**config.mk**
```make
export PLATFORM = ihp-sg13g2
export DESIGN_NAME = cache_ctrl_nway
export DESIGN_NICKNAME = d
export VERILOG_FILES = /design/src/rtl/rv32im_types.sv /design/src/rtl/plru_tree.sv /design/src/rtl/cache_ctrl_nway.sv
export SDC_FILE = /design/constraint.sdc
export NUM_CORES = 1
export LEC_CHECK = 0
export BUFFER_PORTS_ARGS = -buffer_cell sg13g2_buf_2
export CAP_MARGIN = 20
export CORE_MARGIN = 20
export CORE_UTILIZATION = 59
export CTS_CLUSTER_DIAMETER = 80
export DETAILED_ROUTE_END_ITERATION = 12
export PLACE_DENSITY_LB_ADDON = 0.3
export SETUP_SLACK_MARGIN = 0.15
export SYNTH_ARGS = -nofsm -noshare
export SYNTH_HDL_FRONTEND = slang
export SYNTH_SLANG_ARGS = --single-unit
```
**constraint.sdc**
```tcl
create_clock -name clk -period 1.9 [get_ports clk]
set_clock_uncertainty 0.15 [all_clocks]
set_input_delay 0.19 -clock clk [delete_from_list [all_inputs] [get_ports clk]]
set_output_delay 0.19 -clock clk [all_outputs]
set_load 0.02 [all_outputs]
```
**src/rtl/rv32im_types.sv**
```systemverilog
// Shared cache-controller types: data-array write-select encodings, controller
// state enum and a lowest-set-bit priority encoder.
package rv32im_types;

    localparam logic [1:0] no_write  = 2'b00;
    localparam logic [1:0] write_cpu = 2'b01;
    localparam logic [1:0] write_mem = 2'b10;

    typedef enum logic [2:0] {
        COMPARE   = 3'd0,
        WRITEBACK = 3'd1,
        FILL      = 3'd2,
        REPLAY    = 3'd3
    } cache_ctrl_state_t;

    localparam int MAX_WAYS = 64;

    // Callers zero-extend their way vector and cast the result to WAY_W.
    function automatic int lowest_set(input logic [MAX_WAYS-1:0] vec);
        lowest_set = 0;
        for (int i = MAX_WAYS - 1; i >= 0; i--) begin
            if (vec[i]) lowest_set = i;
        end
    endfunction

endpackage

```
**src/rtl/plru_tree.sv**
```systemverilog
// Per-set tree-PLRU state: heap-ordered node bits (root = bit 0, children of
// node n at 2n+1 / 2n+2), 0 = victim on the left, 1 = victim on the right.
module plru_tree #(
    parameter  int NUM_WAYS = 4,
    parameter  int NUM_SETS = 16,
    localparam int SET_W    = $clog2(NUM_SETS),
    localparam int WAY_W    = $clog2(NUM_WAYS)
) (
    input  logic             clk,
    input  logic             rst,
    input  logic [SET_W-1:0] rd_set,
    output logic [WAY_W-1:0] victim_way,
    input  logic             upd_en,
    input  logic [SET_W-1:0] upd_set,
    input  logic [WAY_W-1:0] upd_way
);

    localparam int NODES = NUM_WAYS - 1;

    logic [NODES-1:0] tree [NUM_SETS];
    logic [NODES-1:0] rd_bits;
    logic [NODES-1:0] upd_bits;

    // The node visited at level lvl is selected by the way bits already decided.
    always_comb begin
        rd_bits    = tree[rd_set];
        victim_way = '0;
        for (int lvl = 0; lvl < WAY_W; lvl++) begin
            for (int p = 0; p < (1 << lvl); p++) begin
                if ((int'(victim_way) >> (WAY_W - lvl)) == p)
                    victim_way[WAY_W-1-lvl] = rd_bits[(1 << lvl) - 1 + p];
            end
        end
    end

    always_comb begin
        upd_bits = tree[upd_set];
        for (int lvl = 0; lvl < WAY_W; lvl++) begin
            for (int p = 0; p < (1 << lvl); p++) begin
                if ((int'(upd_way) >> (WAY_W - lvl)) == p)
                    upd_bits[(1 << lvl) - 1 + p] = ~upd_way[WAY_W-1-lvl];
            end
        end
    end

    always_ff @(posedge clk) begin
        if (rst) begin
            for (int s = 0; s < NUM_SETS; s++) tree[s] <= '0;
        end else if (upd_en) begin
            tree[upd_set] <= upd_bits;
        end
    end

endmodule

```
**src/rtl/cache_ctrl_nway.sv**
```systemverilog
// N-way write-back / write-allocate cache controller: hit resolution, PLRU
// victim choice and writeback-then-fill sequencing on the memory port.
module cache_ctrl_nway
    import rv32im_types::*;
#(
    parameter  int NUM_WAYS = 4,
    parameter  int NUM_SETS = 16,
    localparam int SET_W    = $clog2(NUM_SETS),
    localparam int WAY_W    = $clog2(NUM_WAYS)
) (
    input  logic                clk,
    input  logic                rst,
    input  logic                ufp_read,
    input  logic                ufp_write,
    input  logic [SET_W-1:0]    set_idx,
    input  logic [NUM_WAYS-1:0] tag_match,
    input  logic [NUM_WAYS-1:0] valid,
    input  logic [NUM_WAYS-1:0] dirty,
    input  logic                dfp_resp,
    output logic                ufp_resp,
    output logic                hit,
    output logic [WAY_W-1:0]    hit_way,
    output logic [WAY_W-1:0]    victim_way,
    output logic                dfp_read,
    output logic                dfp_write,
    output logic [1:0]          cache_write,
    output logic [WAY_W-1:0]    write_way,
    output logic [2:0]          ctrl_state
);

    cache_ctrl_state_t state, state_nxt;

    logic [WAY_W-1:0]    victim_q, victim_nxt;
    logic [WAY_W-1:0]    plru_victim, miss_victim, upd_way;
    logic [NUM_WAYS-1:0] hit_vec;
    logic                ufp_rw, upd_en;

    assign ufp_rw  = ufp_read | ufp_write;
    assign hit_vec = tag_match & valid;

    // Filling an empty way always beats evicting a live line.
    assign miss_victim = (~&valid) ? WAY_W'(lowest_set(MAX_WAYS'(~valid))) : plru_victim;

    plru_tree #(
        .NUM_WAYS (NUM_WAYS),
        .NUM_SETS (NUM_SETS)
    ) u_plru (
        .clk        (clk),
        .rst        (rst),
        .rd_set     (set_idx),
        .victim_way (plru_victim),
        .upd_en     (upd_en),
        .upd_set    (set_idx),
        .upd_way    (upd_way)
    );

    always_ff @(posedge clk) begin
        if (rst) begin
            state    <= COMPARE;
            victim_q <= '0;
        end else begin
            state    <= state_nxt;
            victim_q <= victim_nxt;
        end
    end

    always_comb begin
        state_nxt   = state;
        victim_nxt  = victim_q;
        ufp_resp    = 1'b0;
        hit         = 1'b0;
        hit_way     = '0;
        dfp_read    = 1'b0;
        dfp_write   = 1'b0;
        cache_write = no_write;
        write_way   = '0;
        upd_en      = 1'b0;
        upd_way     = '0;
        unique case (state)
            COMPARE: begin
                if (ufp_rw) begin
                    if (hit_vec != '0) begin
                        ufp_resp    = 1'b1;
                        hit         = 1'b1;
                        hit_way     = WAY_W'(lowest_set(MAX_WAYS'(hit_vec)));
                        cache_write = ufp_write ? write_cpu : no_write;
                        write_way   = hit_way;
                        upd_en      = 1'b1;
                        upd_way     = hit_way;
                    end else begin
                        victim_nxt = miss_victim;
                        state_nxt  = (valid[miss_victim] & dirty[miss_victim]) ? WRITEBACK : FILL;
                    end
                end
            end
            WRITEBACK: begin
                dfp_write = 1'b1;
                if (dfp_resp) state_nxt = FILL;
            end
            FILL: begin
                dfp_read = 1'b1;
                if (dfp_resp) begin
                    cache_write = write_mem;
                    write_way   = victim_q;
                    upd_en      = 1'b1;
                    upd_way     = victim_q;
                    state_nxt   = REPLAY;
                end
            end
            REPLAY:  state_nxt = COMPARE;
            default: state_nxt = COMPARE;
        endcase
    end

    assign victim_way = victim_q;
    assign ctrl_state = state;

endmodule
```
==> flow_summary.rst, run 1 <==
.. list-table::
   :header-rows: 1

   * - Metric
     - Value
   * - Result of the run
     - finished, final reports clean
   * - Dpl cell area
     - 6170 sq um
   * - Arrival time of data at the critical path endpoint
     - 1.63 ns
   * - Number of vias per cell after detailed routing
     - 5.80
   * - Vias in the first global route
     - 2337
   * - Setup_tns
     - 0 ns
   * - Number of max-fanout violations in the final report
     - 0
   * - IO Count
     - 36
   * - Area growth syn-to-layout
     - 15.5%
   * - Clock Path Buffers
     - 2
   * - Fin crit period
     - 1.65 ns
   * - Remaining number of nets flagged by the antenna check after routing
     - 0
   * - CP max FO
     - 7
   * - Placer congestion estimate
     - 0.459
   * - Total power divided by cell area
     - 346 nW/um^2
   * - DP HPWL
     - 7740 um
   * - Setup repair after global routing missed its margin
     - false
   * - Critical Path Source Type
     - flop
   * - Total length of routed wires
     - 9660 um
   * - Maximum level of the CTS H-tree
     - 3
   * - Synth Flop Type
     - sg13g2_dfrbpq_1
   * - Well-Tap Cells
     - 0
   * - Via count
     - 2243
   * - Wire length of the first global-routing pass
     - 15100 um
   * - Synth Register Bits
     - 52
   * - Clock latency at the later pin of the worst-skew pair
     - 0.24 ns
   * - Antenna violations before repair
     - 0
   * - Width of the die
     - 137 um
   * - Worst-margin pin slew
     - 0.235 ns
   * - Max cap viols
     - 0
   * - Clock transition at the registers of the reported paths
     - 0.05 ns
   * - Final cell area excluding filler cells
     - 6370 sq um
   * - Master cell of the clock root buffer
     - sg13g2_buf_4
   * - Site Rows
     - 24
   * - Number of buffers added on ports
     - 34
   * - Overall fraction of global-route tracks in use
     - 7.51%
   * - Relative slew margins
     - 90.6%
   * - Core region area
     - 8750 sq um
   * - Sequential fraction of the synthesis area
     - 46.2%
   * - Worst hold path class
     - in2reg
   * - Max Clk Rate
     - 0.604 GHz
   * - Antenna diode count
     - 0
   * - Hold violation count in the final report
     - 0
   * - Count of unique library cells instantiated by Yosys
     - 29
   * - TritonCTS sink count
     - 52
   * - Mean instance size in the synthesized netlist
     - 19.5 sq um
   * - Required time of the critical path
     - 1.87 ns
   * - Fraction of the cycle the final worst path needs
     - 87.1%
   * - Area enclosed by the die boundary
     - 18700 sq um
   * - Mean routed wirelength per cell
     - 25.0 um
   * - Worst Setup End Kind
     - flop
   * - Die Y
     - 137 um
   * - Initial standard-cell utilization of the core
     - 63.0%
   * - Synthesized netlist cell count
     - 283
   * - Final-report setup violation count
     - 0
   * - Type of the worst setup path
     - reg2reg
   * - Fraction of final layout cells with drive strength greater than 1
     - 15.2%
   * - YS warnings
     - 1
   * - TritonCTS Buffers
     - 9
   * - Post-Route Hold Slack
     - 0.0314 ns
   * - Number of nets in the final layout
     - 406
   * - Max-slew violations
     - 0
   * - Max rail drop VDD
     - 2010 uV
   * - CTS tree
     - built
   * - Pin count of the biggest net entering global routing
     - 9
   * - First-pass iteration count of the detailed router
     - 4
   * - Number of remaining DRC errors
     - 0
   * - Initial DRC count
     - 124
   * - Cell area after synthesis
     - 5510 sq um
   * - GRT Residual Overflow
     - 0
   * - Cell leakage power
     - 0.184 uW
-- area by class of cell --
cell class	instances	area (sq um)
clock buffer	9	131
clock inverter	4	21.8
fill	386	2390
inverter	13	70.8
multi-input combinational	198	2670
sequential	52	2550
tie	53	385
timing repair buffer	58	544
-- path summary, 6_finish.rpt --
kind                startpoint                 to  slack (ns)  cells after the start
max reg2reg      ctrl_state[1]  u_plru.tree[2][0]        0.25                      7
min                   dfp_resp      ctrl_state[1]        0.03                      3
max              ctrl_state[1]  u_plru.tree[2][0]        0.25                      7
min reg2reg  u_plru.tree[6][0]  u_plru.tree[6][0]        0.24                      2
-- cells in the mapped netlist (2+ instances only) --
cell type,count,area [sq um]
sg13g2_nor3_1,2,18.1
sg13g2_a22oi_1,9,97.6
sg13g2_buf_4,4,58.1
sg13g2_buf_1,9,65.3
sg13g2_mux4_1,13,495
sg13g2_buf_2,3,27.2
sg13g2_and2_1,4,36.3
sg13g2_inv_1,13,70.8
sg13g2_or2_1,6,54.4
sg13g2_mux2_1,51,925
sg13g2_a21oi_1,4,36.3
sg13g2_nand2b_1,3,27.2
sg13g2_nor2b_1,53,481
sg13g2_nand2_1,12,87.1
sg13g2_a221oi_1,3,43.5
sg13g2_nor3_2,5,81.6
sg13g2_nor2_1,22,160
sg13g2_dfrbpq_1,52,2550
sg13g2_o21ai_1,5,45.4
-- power breakdown --
part           internal (uW)  switching (uW)  total (uW)
Sequential              1510            11.7        1520
Clock                    181             231         412
Combinational            121             148         269
-- stage by stage --
stage	setup WS, ns	std cells	util (%)	total power [uW]
after floorplan	0.230	334	-	1730
after global placement	0.197	372	70.5	1800
after detailed placement	0.119	372	70.5	1800
after CTS	0.161	386	72.5	2210
after global routing	0.151	387	72.7	2270
final	0.245	387	72.7	2200
-- what timing repair did --
item / CTS / global route
setup buffers: 0 / 1
endpoints found under the hold margin: 1 / 0
resized for setup: 0 / 3
hold buffers: 1 / 0
endpoints found under the setup margin: 0 / 11
-- layout by cell type (no fill, tap or decap), types with 2 or more instances in the layout --
cell / n
sg13g2_nor2_2: 2
sg13g2_mux2_1: 51
sg13g2_a21oi_1: 4
sg13g2_nand2_1: 12
sg13g2_buf_1: 16
sg13g2_a221oi_1: 3
sg13g2_tiehi: 52
sg13g2_o21ai_1: 5
sg13g2_nor3_1: 2
sg13g2_buf_4: 11
sg13g2_mux4_1: 13
sg13g2_and2_1: 4
sg13g2_nor2b_1: 53
sg13g2_buf_8: 2
sg13g2_dfrbpq_1: 52
sg13g2_a22oi_1: 9
sg13g2_buf_2: 37
sg13g2_nor3_2: 5
sg13g2_nor2_1: 20
sg13g2_nand2b_1: 3
sg13g2_inv_1: 17
sg13g2_or2_1: 6
-- flip-flops by register name (all words and copies together), names as in the netlist --
register	flops
ctrl_state	2
u_plru.tree	48
victim_way	2
-- routing by layer --
metal	part of all wire, %	vias up	global-route usage, %	wire length [um]
Metal1	-	1179	-	-
Metal3	45	44	11.3	4380
Metal2	52	1018	19.7	5060
Metal4	2.1	2	0	201
Metal5	0.23	-	0	22
-- worst max-delay path: stages (launching register included) --
cell	delay (ns)
sg13g2_dfrbpq_1	0.23
sg13g2_or2_1	0.17
sg13g2_a221oi_1	0.17
sg13g2_o21ai_1	0.12
sg13g2_buf_4	0.10
sg13g2_or3_1	0.21
sg13g2_nor2_1	0.19
sg13g2_mux2_1	0.21
-- logic make-up (layout without fill, tap and decap cells) --
group | Yosys count | after routing | share of synthesized area, %
simple gates | 111 | 111 | 17.9
mux | 64 | 64 | 25.8
flops | 52 | 52 | 46.2
buf+inv | 31 | 84 | 5.27
compound gates | 23 | 23 | 4.54
other cells | 2 | 53 | 0.263
No activity file was read; power rests on OpenSTA's default activity.
==> inputs of run 2 (changes only) <==
Clock period 1.9 ns to 1.7 ns, I/O delays scaled along.
==> run 2 against run 1 <==
Compared with the run above:
- sequential share of layout area is 1.3 points lower
- utilization rose by 2.6 points
- cell count is 4.7% higher
- clock power grew 13%
- die area stayed put
- global-route usage is 0.18 points lower
- register-to-register slack got worse by 0.07 ns
- routed wire length rose by 0.30%
- largest cell class unchanged
- largest power group unchanged
==> flow_summary.rst, run 2 (synthesis gave the netlist of run 1 again) <==
.. list-table::
   :header-rows: 1

   * - Metric
     - Value
   * - Fin crit period
     - 1.53 ns
   * - Worst Hold End
     - victim_way[0]
   * - Endpoint of the lowest-slack register-to-register path
     - u_plru.tree[11][2]
   * - Design Power
     - 2510 uW
   * - Fraction of final layout cells with drive strength greater than 1
     - 18.5%
   * - Non-filler instance count after layout
     - 405
   * - Result of the run
     - finished, final reports clean
   * - Max-slew violations
     - 0
   * - Count of cells along the worst register-to-register path
     - 6
   * - Max cap viols
     - 0
   * - Clock transition at the registers of the reported paths
     - 0.05 ns
   * - Required time of the critical path
     - 1.67 ns
   * - Setup repair after global routing missed its margin
     - true
   * - TritonCTS Buffers
     - 9
   * - Placer congestion estimate
     - 0.453
   * - Site Rows
     - 24
   * - Clock Path Buffers
     - 2
   * - Dpl cell area
     - 6200 sq um
   * - Max rail drop VDD
     - 3360 uV
   * - Fill cell count
     - 364
   * - Width of the die
     - 137 um
   * - Max Clk Rate
     - 0.655 GHz
   * - Worst hold path class
     - in2reg
   * - Die Y
     - 137 um
   * - DP HPWL
     - 7470 um
   * - Cell leakage power
     - 0.175 uW
   * - Initial DRC count
     - 166
   * - Total power divided by cell area
     - 381 nW/um^2
   * - Worst-margin pin slew
     - 0.231 ns
   * - Final cell area excluding filler cells
     - 6590 sq um
   * - Number of cells on the worst hold path
     - 4
   * - Largest Register
     - u_plru.tree
   * - Well-Tap Cells
     - 0
   * - Fraction of the cycle the final worst path needs
     - 89.8%
   * - TritonCTS sink count
     - 52
   * - Final-report setup violation count
     - 0
   * - Setup_tns
     - 0 ns
   * - Number of nets in the final layout
     - 424
   * - R2r startpoint
     - ctrl_state[0]
   * - Vias in the first global route
     - 2401
   * - IO Count
     - 36
   * - CP max FO
     - 4
   * - Initial standard-cell utilization of the core
     - 63.0%
   * - Start point of the worst hold path
     - valid[1]
   * - Number of buffers added on ports
     - 34
   * - Critical Path Source Type
     - flop
   * - Arrival time of data at the critical path endpoint
     - 1.50 ns
   * - Wire length of the first global-routing pass
     - 15000 um
   * - Area growth syn-to-layout
     - 19.6%
   * - Number of vias per cell after detailed routing
     - 5.73
   * - Leading cell types in the layout, fill and taps excluded
     - sg13g2_nor2b_1, sg13g2_tiehi, sg13g2_mux2_1
   * - Worst Setup End Kind
     - flop
   * - Area enclosed by the die boundary
     - 18700 sq um
   * - Remaining number of nets flagged by the antenna check after routing
     - 0
   * - Pin count of the biggest net entering global routing
     - 9
   * - Clock latency at the later pin of the worst-skew pair
     - 0.24 ns
   * - CTS tree
     - built
   * - Core region area
     - 8750 sq um
   * - Minimum setup slack among reg-to-reg paths
     - 0.17 ns
   * - Relative slew margins
     - 90.8%
   * - Hold violation count in the final report
     - 0
   * - First-pass iteration count of the detailed router
     - 4
   * - Number of remaining DRC errors
     - 0
   * - Antenna violations before repair
     - 0
   * - Number of placed instances with taps included
     - 376
   * - Core occupancy in the finished layout
     - 75.3%
   * - GRT Residual Overflow
     - 0
   * - Max reg flops
     - 48
   * - Number of max-fanout violations in the final report
     - 0
   * - Total length of routed wires
     - 9690 um
   * - Antenna diode count
     - 0
   * - Via count
     - 2321
   * - Master cell of the clock root buffer
     - sg13g2_buf_4
   * - Maximum level of the CTS H-tree
     - 3
   * - Overall fraction of global-route tracks in use
     - 7.32%
   * - Mean routed wirelength per cell
     - 23.9 um
   * - Type of the worst setup path
     - reg2reg
run 2: cell count changes in the layout (fill, tap and decap cells not counted), moves of 2 or more:
| cell | change |
|---|---|
| sg13g2_buf_4 | +2 |
| sg13g2_dfrbpq_2 | +2 |
| sg13g2_buf_8 | +2 |
| sg13g2_nor2_1 | -7 |
| sg13g2_nor2_2 | +7 |
| sg13g2_dfrbpq_1 | -2 |
| sg13g2_buf_1 | +14 |
run 2: area by class of cell:
type | instances | area [sq um] | area share (%)
Multi-Input combinational cell | 198 | 2710 | 41.0
Inverter | 13 | 70.8 | 1.07
Timing Repair Buffer | 76 | 729 | 11.1
Clock buffer | 9 | 131 | 1.98
Sequential cell | 52 | 2550 | 38.7
Clock inverter | 4 | 21.8 | 0.330
Tie cell | 53 | 385 | 5.83
run 2: what timing repair did:
action,4_1_cts,5_1_grt
setup buffers,11,3
setup endpoints to repair,19,48
resized for setup,5,12
hold buffers,2,0
endpoints found under the hold margin,2,0
pin swaps,4,6
run 2: power by group:
part           switching [uW]  internal [uW]
registers                10.9           1690
clock network             265            202
logic                     179            170
run 2: through the flow:
| stage | hold slack (ns) | setup WS [ns] |
|---|---|---|
| floorplan | 0.125 | 0.117 |
| global placement | 0.214 | 0.0279 |
| global route | 0.00611 | 0.102 |
| CTS | 0.0198 | 0.158 |
| detailed placement | 0.219 | -0.0100 |
| finish | 0.0289 | 0.173 |
run 2: routing by layer:
metal   track usage (%)  up-vias  routed length (um)
Metal1                -     1215                   -
Metal2             18.6     1054                5000
Metal3             11.5       50                4380
Metal4                0        2                 268
Metal5                0        -                  47
run 2: worst max-delay path by stage:
stage                  start                 end  slack [ns]  depth (start not counted)
4_1_cts        ctrl_state[0]   u_plru.tree[4][1]        0.16                          6
2_1_floorplan  ctrl_state[1]   u_plru.tree[0][0]        0.12                          6
3_3_place_gp      set_idx[1]       ctrl_state[1]        0.03                          8
5_1_grt        ctrl_state[0]  u_plru.tree[15][1]        0.10                          6
6_report       ctrl_state[0]  u_plru.tree[11][2]        0.17                          6
3_5_place_dp      set_idx[1]       ctrl_state[1]       -0.01                          8
run 2: worst max-delay path, cell delays in order, from the launching register on:
cell and delay [ns]:
sg13g2_dfrbpq_2 0.20, sg13g2_or2_1 0.13, sg13g2_a221oi_1 0.14, sg13g2_o21ai_1 0.19, sg13g2_or2_1 0.20, sg13g2_nor2_1 0.21
sg13g2_mux2_1 0.21
==> inputs of run 3 (changes only) <==
Settings changed: CAP_MARGIN 20 to unset, PLACE_DENSITY_LB_ADDON 0.3 to 0.05.
==> run 3 against run 2 <==
Compared with the run above:
- clock power fell by 0.9%
- critical path depth grew 2
- via count down 0.65%
- die area unchanged
- critical path type unchanged
- largest power group unchanged
==> flow_summary.rst, run 3 (synthesis gave the netlist of run 1 again) <==
.. list-table::
   :header-rows: 1

   * - Metric
     - Value
   * - Antenna diode count
     - 0
   * - Power share of the combinational group
     - 13.2%
   * - Max rail drop VDD
     - 3100 uV
   * - Arrival time of data at the critical path endpoint
     - 1.47 ns
   * - Post-Route Hold Slack
     - 0.0160 ns
   * - Cell Int Power
     - 2050 uW
   * - Mean routed wirelength per cell
     - 24.2 um
   * - First-pass iteration count of the detailed router
     - 4
   * - Worst Setup End Kind
     - flop
   * - Cell leakage power
     - 0.171 uW
   * - Area growth syn-to-layout
     - 18.6%
   * - Clock transition at the registers of the reported paths
     - 0.05 ns
   * - Result of the run
     - finished, final reports clean
   * - Max reg flops
     - 48
   * - Initial DRC count
     - 162
   * - Fraction of the cycle the final worst path needs
     - 88.3%
   * - Number of buffers added on ports
     - 34
   * - Pin count of the biggest net entering global routing
     - 9
   * - Core region area
     - 8750 sq um
   * - Setup repair after global routing missed its margin
     - true
   * - Via count
     - 2306
   * - Wire length of the first global-routing pass
     - 15200 um
   * - Placer congestion estimate
     - 0.458
   * - Fraction of final layout cells with drive strength greater than 1
     - 18.0%
   * - Well-Tap Cells
     - 0
   * - Worst hold path class
     - in2reg
   * - Slowest stage cell, crit path
     - sg13g2_dfrbpq_2
   * - Largest Register
     - u_plru.tree
   * - Site Rows
     - 24
   * - Area enclosed by the die boundary
     - 18700 sq um
   * - CTS tree
     - built
   * - Maximum level of the CTS H-tree
     - 3
   * - Clock latency at the later pin of the worst-skew pair
     - 0.23 ns
   * - Power spent charging and discharging nets
     - 447 uW
   * - Clock Path Buffers
     - 2
   * - Setup_tns
     - 0 ns
   * - GRT Residual Overflow
     - 0
   * - Minimum setup slack among reg-to-reg paths
     - 0.20 ns
   * - Switching share of total power
     - 17.9%
   * - TritonCTS sink count
     - 52
   * - Total length of routed wires
     - 9780 um
   * - Final-report setup violation count
     - 0
   * - Crit path largest cell delay
     - 0.21 ns
   * - Hold violation count in the final report
     - 0
   * - Number of max-fanout violations in the final report
     - 0
   * - Number of nets in the final layout
     - 424
   * - Leading cell types in the layout, fill and taps excluded
     - sg13g2_nor2b_1, sg13g2_tiehi, sg13g2_mux2_1
   * - Remaining number of nets flagged by the antenna check after routing
     - 0
   * - CP max FO
     - 6
   * - Relative slew margins
     - 91.1%
   * - Vias in the first global route
     - 2419
   * - Type of the worst setup path
     - reg2reg
   * - IO Count
     - 36
   * - TritonCTS Buffers
     - 9
   * - Max cap viols
     - 0
   * - Critical Path Source Type
     - flop
   * - Max Clk Rate
     - 0.666 GHz
   * - Fin crit period
     - 1.50 ns
   * - Die Y
     - 137 um
   * - Overall fraction of global-route tracks in use
     - 7.47%
   * - Worst-margin pin slew
     - 0.223 ns
   * - Width of the die
     - 137 um
   * - Required time of the critical path
     - 1.67 ns
   * - Number of vias per cell after detailed routing
     - 5.69
   * - Cell-by-cell trace of the critical path
     - or2_1 -> a221oi_1 -> o21ai_1 -> buf_4 -> or3_1 -> buf_2 -> nor2_2 -> mux2_1
   * - Sequential group share of total power
     - 68.2%
   * - Portion of total power attributed to the clock network
     - 18.6%
   * - Number of remaining DRC errors
     - 0
   * - Master cell of the clock root buffer
     - sg13g2_buf_4
   * - Antenna violations before repair
     - 0
   * - Worst path bufs/invs
     - 2
   * - Total power divided by cell area
     - 382 nW/um^2
   * - Initial standard-cell utilization of the core
     - 63.0%
   * - DP HPWL
     - 7560 um
   * - Max-slew violations
     - 0
   * - Kind of cell adding the most delay to the critical path
     - simple AND/OR/NAND/NOR gates
## run 3: routing by layer
| metal | global-route usage [%] | up-vias | wire length (um) |
|---|---|---|---|
| Metal2 | 18.1 | 1039 | 4820 |
| Metal3 | 12.3 | 57 | 4610 |
| Metal5 | 0 | - | 0 |
| Metal1 | - | 1210 | - |
| Metal4 | 0.153 | 0 | 351 |
## run 3: path summary, 6_finish.rpt
kind                                     from                 to  cells after the start
worst max-delay path            ctrl_state[1]  u_plru.tree[2][0]                      8
worst min-delay path                      rst      victim_way[1]                      3
worst max register to register  ctrl_state[1]  u_plru.tree[2][0]                      8
worst min register to register  victim_way[1]      victim_way[1]                      3
## run 3: through the flow
stage	worst slack [ns]	utilization, %	cells	instance area (sq um)	total power [uW]
4_1_cts	0.152	73.3	394	6420	2480
3_3_place_gp	0.00725	70.9	376	6210	2020
3_5_place_dp	-0.0499	70.9	376	6210	2020
5_1_grt	0.135	74.7	405	6540	2580
6_report	0.199	74.7	405	6540	2500
2_1_floorplan	0.117	-	334	5900	1940
## run 3: timing repair
item	in CTS	in global routing
cloned	0	0
endpoints found under the setup margin	17	51
setup buffers	4	10
hold endpoints to repair	1	1
pin swaps	4	5
gates resized for setup	3	9
hold buffers	1	1
## run 3: final cells by class
type	instances	area, sq um
clock buffer	9	131
clock inverter	4	21.8
fill	401	2210
inverter	13	70.8
multi-input combinational	198	2680
sequential	52	2550
tie	53	385
timing repair buffer	76	695
## run 3: power by group through the flow
stage	logic [uW]	clock network, uW	registers, uW
2_1_floorplan	212	0	1720
3_3_place_gp	293	0	1720
3_5_place_dp	295	0	1730
4_1_cts	306	477	1700
5_1_grt	359	520	1700
6_report	330	463	1700
## run 3: worst reg2reg max path, stage by stage, from the launching register on
cell and delay, ns:
sg13g2_dfrbpq_2 0.21, sg13g2_or2_1 0.14, sg13g2_a221oi_1 0.13, sg13g2_o21ai_1 0.09, sg13g2_buf_4 0.09, sg13g2_or3_1 0.15, sg13g2_buf_2 0.11, sg13g2_nor2_2 0.11
sg13g2_mux2_1 0.20
